<file path="src/rtl/encoder_4to2_seq.sv">
// encoder_4to2_seq: registered priority encoder with a valid/ready output slot.
// Request lines are captured into a pending register; one pending index is
// emitted per handshake and its bit is cleared once served.
// Build option: define ROUND_ROBIN_EN for rotating priority starting at rr_ptr;
// otherwise fixed priority with the highest index winning.
module encoder_4to2_seq #(
    parameter int N = 4,
    parameter int W = $clog2(N)
) (
    input  logic         clk,
    input  logic         rst_n,
    input  logic         en,
    input  logic [N-1:0] D,
    output logic [W-1:0] A,
    output logic         out_valid,
    input  logic         out_ready,
    output logic [N-1:0] pending,
    output logic         ovr
);

    localparam int WP = W + 1;

    typedef enum logic {
        IDLE = 1'b0,
        HOLD = 1'b1
    } state_t;

    state_t       state;
    state_t       state_nxt;
    logic [N-1:0] req;
    logic [N-1:0] serve_mask;
    logic         free;
    logic         grant;
    logic [W-1:0] sel;

`ifdef ROUND_ROBIN_EN
    logic [W-1:0] rr_ptr;
    logic [W:0]   idx;
    logic         found;
`endif

    // Qualified requests, output slot availability and grant decision
    always_comb begin
        req        = en ? D : '0;
        free       = !out_valid || out_ready;
        grant      = free && (|pending);
        serve_mask = grant ? (N'(1) << sel) : '0;
    end

`ifdef ROUND_ROBIN_EN
    // Rotating priority: first pending bit at or after rr_ptr, ascending with wrap
    always_comb begin
        sel   = '0;
        found = 1'b0;
        idx   = '0;
        for (int unsigned k = 0; k < N; k++) begin
            idx = {1'b0, rr_ptr} + WP'(k);
            if (idx >= WP'(N))
                idx = idx - WP'(N);
            if (!found && pending[idx[W-1:0]]) begin
                sel   = idx[W-1:0];
                found = 1'b1;
            end
        end
    end

    // Pointer moves just past the granted index so every bit is reached within N grants
    always_ff @(posedge clk or negedge rst_n) begin
        if (!rst_n)
            rr_ptr <= '0;
        else if (grant)
            rr_ptr <= (sel == W'(N - 1)) ? '0 : sel + W'(1);
    end
`else
    // Fixed priority: highest pending index wins
    always_comb begin
        sel = '0;
        for (int unsigned i = 0; i < N; i++) begin
            if (pending[W'(i)])
                sel = W'(i);
        end
    end
`endif

    // FSM state register
    always_ff @(posedge clk or negedge rst_n) begin
        if (!rst_n)
            state <= IDLE;
        else
            state <= state_nxt;
    end

    // FSM next state: HOLD while an index is presented or another is ready to follow
    always_comb begin
        state_nxt = state;
        case (state)
            IDLE:    if (|pending) state_nxt = HOLD;
            HOLD:    if (out_ready && !(|pending)) state_nxt = IDLE;
            default: state_nxt = IDLE;
        endcase
    end

    // FSM output: the state itself is the valid flag
    always_comb begin
        out_valid = (state == HOLD);
    end

    // Pending capture, index register and sticky overrun flag.
    // A bit served and re-requested on the same edge stays set and is not an overrun.
    always_ff @(posedge clk or negedge rst_n) begin
        if (!rst_n) begin
            A       <= '0;
            pending <= '0;
            ovr     <= 1'b0;
        end else begin
            pending <= (pending & ~serve_mask) | req;
            if (grant)
                A <= sel;
            if (|(req & pending & ~serve_mask))
                ovr <= 1'b1;
        end
    end

endmodule

</file>
<file path="config.mk">
export PLATFORM = asap7
export DESIGN_NAME = encoder_4to2_seq
export DESIGN_NICKNAME = d
export VERILOG_FILES = /design/src/rtl/encoder_4to2_seq.sv
export SDC_FILE = /design/constraint.sdc
export NUM_CORES = 1
export LEC_CHECK = 0
export ABC_AREA = 0
export BUFFER_PORTS_ARGS = -buffer_cell BUFx2_ASAP7_75t_R
export CORE_AREA = 1 1 5.1 5.3
export CORNER = TC
export DETAILED_ROUTE_END_ITERATION = 8
export DIE_AREA = 0 0 6.1 6.3
export GPL_TIMING_DRIVEN = 0
export PLACE_DENSITY = 0.75
export SLEW_MARGIN = 20
export SYNTH_ARGS = -nofsm -noshare
export SYNTH_HDL_FRONTEND = slang
export SYNTH_SLANG_ARGS = --single-unit
</file>
<file path="constraint.sdc">
# times in ps, capacitances in fF
create_clock -name clk -period 360 [get_ports clk]
set_input_delay 72 -clock clk [delete_from_list [all_inputs] [get_ports clk]]
set_output_delay 72 -clock clk [all_outputs]
set_load 0.5 [all_outputs]
</file>
==> impl_metrics.yaml, run 1 <==
critical_path:
  critical-path-slowest-cell: "DFFASRHQNx1"
  worstPathMaxFanout: 6
  endpoint_kind: "output port"
  cp-start-kind: "flop"
  cp.arrival_ps: 160
  max_stage_delay_ps: 86
  critical_path_class: "flop to output port"
  cp.buffers_inverters: 2
  path_cells: "INVx4, BUFx2"
  path_delay_family: "flip-flops"
  worst_ep_required_time_ps: 288
clocking:
  cts_root_buf: "BUFx2"
  clockBufferDepth: 2
  cts_tree: "done"
  htreeDepth: 1
  cts_sinks: 8
  postCtsSetupBuffers: 0
  cts_hold_buf: 0
  clk_latency_ps: 37
  cts_buffers: 3
  cts_resized: 0
  path_clk_slew_ps: 15
layout:
  fin_cells: 99
  nets: 79
  layout-drive-gt1-share: 0.377
  n_antenna_cell: 0
  fillers: 99
  area_delta_synth_final_pct: 40.6
synthesis:
  synthCells: 44
  synthArstFlopShare: 1.00
  yosysTopAreaCellShare: 0.494
  syn_area_sq_um: 6.14
  avgSynthCellArea_sq_um: 0.139
  ys_seq_elements: 8
  synth_warnings: 1
  yosysTopAreaCell: "DFFASRHQNx1"
  ys_types: 19
  yosys-top-cells-area: "DFFASRHQNx1 49%, AO21x1 7.1%, NAND2x1 5.7%, INVx1 5.0%, AO22x1 4.3%"
  ys.flop_type: "DFFASRHQNx1"
  yosysSeqAreaShare: 0.494
global_routing:
  track_usage: 0.0395
  overflow: 0
  grt_first_pass_wirelength_microns: 181
  grt_max_degree: 9
  grt_pass1_vias: 447
timing:
  finalCritPeriodShare: 0.644
  drv_slew: 0
  skew_ps: 1.81
  fmax_mhz: 4310
  setup_tns_ps: 0
  rsz0062_at_grt: "false"
  slew_headroom: 0.779
  worst_slew_pin_slew_ps: 70.6
  setup_slack_ps: 128
  whs_ps: 30.4
  hold_viol_final: 0
  setup_viol: 0
  min_period_ps: 232
place:
  port_buffers: 15
  hpwl_microns: 90.1
  dp.cells: 96
  place_ws_ps: 161
  gp_congestion: 0.476
power:
  power_density_nw_per_um2: 7270
  switchingPower_uw: 19.4
  ir_drop_mv: 1.88
  swShare: 0.309
  power_frac_comb: 0.252
  seqPwrFrac: 0.474
  intPower_uw: 43.4
  leakagePower_uw: 0.00537
  p_clk_frac: 0.273
floorplanning:
  core_sq_um: 16.4
  pin_count: 16
  fp.dieH_microns: 6.30
  rows: 15
  dieWidth_microns: 6.10
  start_util: 0.374
  dieArea_sq_um: 38.4
detailed_routing:
  drc_errors: 0
  ant_nets: 0
  routed_wl_microns: 106
  dr.pass1.iters: 3
  wire_per_inst_microns: 1.07
  viasPerCell: 4.60
  via_count: 455
  drtIter0Drc: 10
worst_hold_path:
  hp-class: "input pin to async pin"
outcome:
  status: "completed"
job:
  maxCapViolCount: 0
==> area by class of cell <==
class | count | area [sq um] | area share
clock buffers | 3 | 0.219 | 0.0253
repair buffers | 15 | 1.09 | 0.127
flip-flops and latches | 8 | 3.03 | 0.351
inverters | 9 | 0.452 | 0.0524
tie cells | 8 | 0.350 | 0.0405
multi-input cells | 26 | 2.61 | 0.302
well taps | 30 | 0.875 | 0.101
==> kinds of logic after synthesis <==
group                  count (synthesis)  share of synthesized area
AO/OA/AOI/OAI                         13                      0.235
buffers and inverters                  9                     0.0736
flip-flops                             8                      0.494
other                                  1                    0.00713
AND/OR/NAND/NOR                       13                      0.190
==> registers in the layout, summed over array words and instances, names as in the netlist <==
signal,count
A,2
ovr,1
pending,4
out_valid,1
==> final timing paths <==
check,startpoint,to,slack [ps],cells after the start
worst max-delay path,pending[1],pending[1],128,2
worst min-delay path,rst_n,pending[0],30,1
worst max register to register,out_valid,ovr,169,3
worst min register to register,A[0],A[0],68,2
max in group asynchronous,rst_n,pending[3],317,1
min in group clk,D[2],pending[2],57,2
==> power by group through the flow <==
stage	combinational [uW]	sequential, uW	clock [uW]
floorplan	9.93	29.9	0
global placement	16.0	30.2	0
detailed placement	16.1	30.3	0
CTS	16.1	29.8	17.1
global route	17.0	30.0	18.3
finish	15.8	29.8	17.2
==> per-layer routing <==
metal	global-route usage	wire [microns]	vias to the layer above
M1	-	-	188
M2	0.0768	38	236
M3	0.0643	45	26
M4	0.0264	16	5
M5	0.0316	5	0
M6	0	0	0
M7	0	0	-
==> cell usage after synthesis, drive strengths merged, types with 2 or more instances <==
cell type / number
AO21: 5
AO22: 2
DFFASRHQN: 8
INV: 9
NAND2: 4
NOR2: 2
OA211: 2
OAI21: 2
OR2: 2
==> cell usage in the layout (no fill, tap or decap), drive strengths merged <==
cell type  synthesis  routed
BUF                0      18
INV                9       9
DFFASRHQN          8       8
TIEHI              1       8
AO21               5       5
NAND2              4       4
OAI21              2       2
AO22               2       2
OA211              2       2
NOR2               2       2
OR2                2       2
AND2               1       1
OR3                1       1
AND3               1       1
AND4               1       1
AOI211             1       1
OR4                1       1
OA21               1       1
==> metrics by stage <==
stage | util | power, uW | area (sq um)
finish | 0.526 | 62.8 | 8.63
global route | 0.526 | 65.3 | 8.63
CTS | 0.526 | 63.1 | 8.63
detailed placement | 0.513 | 46.4 | 8.41
global placement | 0.513 | 46.2 | 8.41
floorplan | - | 39.8 | 6.44
(Power assumes the default switching activity.)
==> inputs of run 2 (changes only) <==
--- a/config.mk
+++ b/config.mk
@@ -12,7 +12,7 @@
 export DETAILED_ROUTE_END_ITERATION = 8
 export DIE_AREA = 0 0 6.1 6.3
 export GPL_TIMING_DRIVEN = 0
-export PLACE_DENSITY = 0.75
+export PLACE_DENSITY = 0.77
 export SLEW_MARGIN = 20
 export SYNTH_ARGS = -nofsm -noshare
 export SYNTH_HDL_FRONTEND = slang
==> constraint.sdc (replaced) <==
# times in ps, capacitances in fF
create_clock -name clk -period 210 [get_ports clk]
set_input_delay 42 -clock clk [delete_from_list [all_inputs] [get_ports clk]]
set_output_delay 42 -clock clk [all_outputs]
set_load 0.5 [all_outputs]
==> run 2 against run 1 <==
  * Via count is 4.4% higher
  * Utilization is 0.44 points higher
  * Non-clock buffer count is 1 higher
  * Total power is 72% higher
  * Clock skew is 0.61 ps higher
  * Largest cell class unchanged
  * First-iteration DRC count is 30% lower
  * Register-to-register slack worse by 150 ps
==> impl_metrics.yaml, run 2 (synthesized netlist as in run 1, its figures left out) <==
global_routing:
  use_m3: 0.0716
  overflow: 0
  use_m2: 0.0729
  grt_pass1_vias: 482
  grt-busiest-layer: "M2"
  grt_max_degree: 9
  track_usage: 0.0396
  grt_first_pass_wirelength_microns: 187
  m4_usage: 0.0195
floorplanning:
  start_util: 0.374
  core_sq_um: 16.4
  dieWidth_microns: 6.10
  pin_count: 16
  fp.dieH_microns: 6.30
  dieArea_sq_um: 38.4
  rows: 15
timing:
  setup_viol: 0
  drv_slew: 0
  setup_slack_ps: 9.17
  finalCritPeriodShare: 0.956
  worst_slew_pin_slew_ps: 70.0
  setup_tns_ps: 0
  hold_viol_final: 0
  min_period_ps: 201
  fmax_mhz: 4980
  skew_ps: 2.42
  rsz0062_at_grt: "false"
  slew_headroom: 0.781
layout:
  layout_commonest_cell: "BUFx2"
  largest_reg_flops: 4
  n_antenna_cell: 0
  final_area_sq_um: 8.70
  most-common-layout-cells: "19 x BUFx2, 8 x DFFASRHQNx1, 8 x TIEHIx1"
  fillers: 94
  layout-drive-gt1-share: 0.386
  nets: 80
  multiInputGateArea_sq_um: 2.61
  top_register: "pending"
  top_regs: "pending (4), A (2)"
  area_delta_synth_final_pct: 41.8
  regArea_sq_um: 3.03
place:
  place_ws_ps: 22.1
  dpl-instance-area_sq_um: 8.41
  port_buffers: 15
  hpwl_microns: 90.3
  gp_congestion: 0.484
power:
  power_density_nw_per_um2: 12400
  ir_drop_mv: 2.81
  leakagePower_uw: 0.00544
detailed_routing:
  wire_per_inst_microns: 1.09
  drc_errors: 0
  drtIter0Drc: 7
  dr.pass1.iters: 2
  ant_nets: 0
  routed_wl_microns: 109
  viasPerCell: 4.75
  via_count: 475
clocking:
  clk_latency_ps: 37
  cts_resized: 0
  cts_sinks: 8
  clockBufferDepth: 2
  cts_root_buf: "BUFx2"
  htreeDepth: 1
  cts_tree: "done"
  cts_buffers: 3
  path_clk_slew_ps: 16
  postCtsSetupBuffers: 0
outcome:
  status: "completed"
critical_path:
  r2r_slack_ps: 20
  endpoint_kind: "output port"
  worst_ep_required_time_ps: 168
  cp.arrival_ps: 159
  reg2reg_depth: 3
  worstPathMaxFanout: 6
  r2r_start: "out_valid"
  cp-start-kind: "flop"
  critical_path_class: "flop to output port"
  reg2reg_to: "ovr"
worst_hold_path:
  hp-class: "input pin to async pin"
job:
  maxCapViolCount: 0
## run 2: cell types whose count changed in the layout (fill, tap and decap cells not counted)
cell | previous run | this run
BUFx2 | 18 | 19
## run 2: final cells by class
class / count / share of cell area
clock buffer: 3 / 0.0251
inverter: 9 / 0.0519
multi-input combinational: 26 / 0.300
sequential: 8 / 0.348
tap: 30 / 0.101
tie: 8 / 0.0402
timing repair buffer: 16 / 0.134
## run 2: how the worst max path moves through the flow
stage	end	start	slack, ps	depth (start not counted)
2_1_floorplan	ovr	out_valid	32	3
3_3_place_gp	ovr	out_valid	22	3
3_5_place_dp	ovr	out_valid	22	3
4_1_cts	pending[1]	pending[1]	8	2
5_1_grt	pending[1]	pending[1]	3	2
6_report	pending[1]	pending[1]	9	2
## run 2: worst max-delay path, stage by stage, from the launching register on
cell	delay (ps)
DFFASRHQNx1	86
INVx4	16
BUFx2	20
## run 2: where the power goes
group / internal [uW] / switching (uW)
logic: 14.9 / 12.8
clock network: 14.6 / 14.5
registers: 45.1 / 5.96
## run 2: metal layers
layer  share of wire  wire (microns)  vias to the layer above
M7                 0               0                        -
M6                 0               0                        0
M5             0.064               7                        0
M4              0.12              13                       10
M3              0.47              51                       26
M2              0.33              36                      249
M1                 -               -                      190
## run 2: through the flow
step	instances	utilization	hold slack (ps)	power, uW
4_1_cts	99	0.526	0.831	108
3_3_place_gp	96	0.513	42.3	79.2
6_report	100	0.531	15.7	108
2_1_floorplan	51	-	20.8	68.3
3_5_place_dp	96	0.513	42.7	79.5
5_1_grt	100	0.531	14.4	113
## run 2: repair_timing
item,4_1_cts,5_1_grt
hold buffers,0,1
endpoints found under the setup margin,0,0
hold endpoints to repair,0,4
==> inputs of run 3 (changes only) <==
--- a/config.mk
+++ b/config.mk
@@ -5,14 +5,15 @@
 export SDC_FILE = /design/constraint.sdc
 export NUM_CORES = 1
 export LEC_CHECK = 0
-export ABC_AREA = 0
+export ABC_AREA = 1
 export BUFFER_PORTS_ARGS = -buffer_cell BUFx2_ASAP7_75t_R
 export CORE_AREA = 1 1 5.1 5.3
 export CORNER = TC
 export DETAILED_ROUTE_END_ITERATION = 8
 export DIE_AREA = 0 0 6.1 6.3
 export GPL_TIMING_DRIVEN = 0
-export PLACE_DENSITY = 0.77
+export PLACE_DENSITY = 0.82
+export REMOVE_ABC_BUFFERS = 1
 export SLEW_MARGIN = 20
 export SYNTH_ARGS = -nofsm -noshare
 export SYNTH_HDL_FRONTEND = slang
==> run 3 against run 2 <==
  * Critical path type unchanged
  * Global-route usage grew 0.057 points
  * Fmax barely moved
  * Setup slack better by 0.11 ps
  * Area after synthesis increased by 10%
  * Combinational power rose by 53%
  * Highest routed layer unchanged
  * Sequential power about the same
  * Die area unchanged
  * First-iteration DRC count decreased by 14%
  * Sequential share of layout area is 3.2 points lower
  * Count of clock-buffer cells in the layout did not move
  * Clock power up 2%
==> impl_metrics.yaml, run 3 <==
layout:
  multiInputGateArea_sq_um: 3.21
  largest_reg_flops: 4
  area_delta_synth_final_pct: 41.3
  regArea_sq_um: 3.03
  most-common-layout-cells: "19 x BUFx2, 8 x DFFASRHQNx1, 8 x TIEHIx1, 8 x NAND2x1"
  nets: 88
  fillers: 93
  top_regs: "pending (4), A (2)"
  layout_commonest_cell: "BUFx2"
  fin_cells: 108
  n_antenna_cell: 0
  layout-drive-gt1-share: 0.397
  top_register: "pending"
synthesis:
  ys_types: 16
  yosysTopAreaCell: "DFFASRHQNx1"
  synth_warnings: 1
  avgSynthCellArea_sq_um: 0.136
  yosysTopAreaCellShare: 0.447
  yosys-top-cells-area: "DFFASRHQNx1 45%, NAND2x1 10%, AO21x1 6.5%, NOR2x1 6.5%, OAI21x1 5.2%"
  synth_common_cells: "8 x DFFASRHQNx1, 8 x NAND2x1, 5 x AO21x1, 5 x INVx1, 5 x NOR2x1"
  synthCells: 50
  yosysSeqAreaShare: 0.447
  ys_seq_elements: 8
  ys.flop_type: "DFFASRHQNx1"
  synthArstFlopShare: 1.00
  syn_area_sq_um: 6.78
detailed_routing:
  dr.pass1.iters: 2
  via_count: 476
  drtIter0Drc: 6
  wire_per_inst_microns: 1.04
  ant_nets: 0
  drc_errors: 0
  viasPerCell: 4.41
  routed_wl_microns: 112
clocking:
  htreeDepth: 1
  cts_resized: 0
  cts_buffers: 3
  path_clk_slew_ps: 15
  clockBufferDepth: 2
  cts_tree: "done"
  cts_root_buf: "BUFx2"
  cts_sinks: 8
  clk_latency_ps: 37
outcome:
  status: "completed"
power:
  leakagePower_uw: 0.00637
  ir_drop_mv: 2.95
  power_density_nw_per_um2: 12800
floorplanning:
  pin_count: 16
  rows: 15
  dieArea_sq_um: 38.4
  dieWidth_microns: 6.10
  core_sq_um: 16.4
  start_util: 0.413
  fp.dieH_microns: 6.30
timing:
  setup_viol: 0
  fmax_mhz: 4980
  hold_viol_final: 0
  setup_tns_ps: 0
  setup_slack_ps: 9.28
  worst_slew_pin_slew_ps: 52.5
  finalCritPeriodShare: 0.956
  min_period_ps: 201
  slew_headroom: 0.836
  whs_ps: 15.5
  skew_ps: 1.95
  drv_slew: 0
  rsz0062_at_grt: "false"
critical_path:
  reg2reg_depth: 6
  endpoint_kind: "output port"
  r2r_start: "pending[3]"
  path_cells: "INVx2, BUFx2"
  startpoint: "pending[3]"
  worstPathMaxFanout: 5
  path_delay_family: "flip-flops"
  worst_ep_required_time_ps: 168
  cp-start-kind: "flop"
  critical_path_class: "flop to output port"
  critical-path-slowest-cell: "DFFASRHQNx1"
  max_stage_delay_ps: 77
  r2r_slack_ps: 17
  reg2reg_to: "ovr"
  cp.buffers_inverters: 2
  cp.arrival_ps: 159
job:
  maxCapViolCount: 0
global_routing:
  grt_max_degree: 9
  overflow: 0
  track_usage: 0.0401
  grt_pass1_vias: 502
  grt_first_pass_wirelength_microns: 193
place:
  port_buffers: 15
  gp_congestion: 0.480
  hpwl_microns: 94.1
  place_ws_ps: 4.95
  dp.cells: 102
worst_hold_path:
  hp-class: "input pin to async pin"
-- run 3: final cells by class --
cell class / instances / area share
tie cells: 8 / 0.0365
clock buffers: 3 / 0.0228
repair buffers: 18 / 0.146
inverters: 9 / 0.0518
multi-input cells: 32 / 0.335
flip-flops and latches: 8 / 0.317
well taps: 30 / 0.0913
-- run 3: what timing repair did --
action,in CTS,in global routing
hold buffers,0,1
setup buffers,0,2
hold endpoints to repair,0,2
setup endpoints to repair,0,2
-- run 3: power breakdown --
group / internal [uW] / switching, uW
registers: 46.5 / 4.60
logic: 19.5 / 22.9
clock network: 14.6 / 14.9
total: 80.6 / 42.4
-- run 3: how the worst max path moves through the flow --
stage,endpoint,slack [ps],cells after the start
2_1_floorplan,ovr,15,5
3_3_place_gp,ovr,7,5
3_5_place_dp,ovr,5,5
4_1_cts,pending[2],0.5,2
5_1_grt,pending[3],4,2
6_report,pending[3],9,2
-- run 3: through the flow --
| stage | cell area (sq um) | total power [uW] | utilization |
|---|---|---|---|
| global placement | 9.05 | 90.0 | 0.552 |
| CTS | 9.27 | 119 | 0.565 |
| global route | 9.58 | 128 | 0.584 |
| floorplan | 7.09 | 78.7 | - |
| detailed placement | 9.05 | 90.8 | 0.552 |
| finish | 9.58 | 123 | 0.584 |
-- run 3: cells by family after synthesis --
group                  after synthesis  synth area share
and+or+nand+nor                     23             0.340
AOI/OAI and AO/OA                    9             0.133
buffers and inverters                9            0.0731
DFF                                  8             0.447
other                                1           0.00645
-- run 3: routing by layer --
metal | wire [microns] | global-route usage
M7 | 0 | 0
M6 | 0 | 0
M5 | 3 | 0.0185
M4 | 18 | 0.0390
M3 | 53 | 0.0708
M2 | 37 | 0.0728
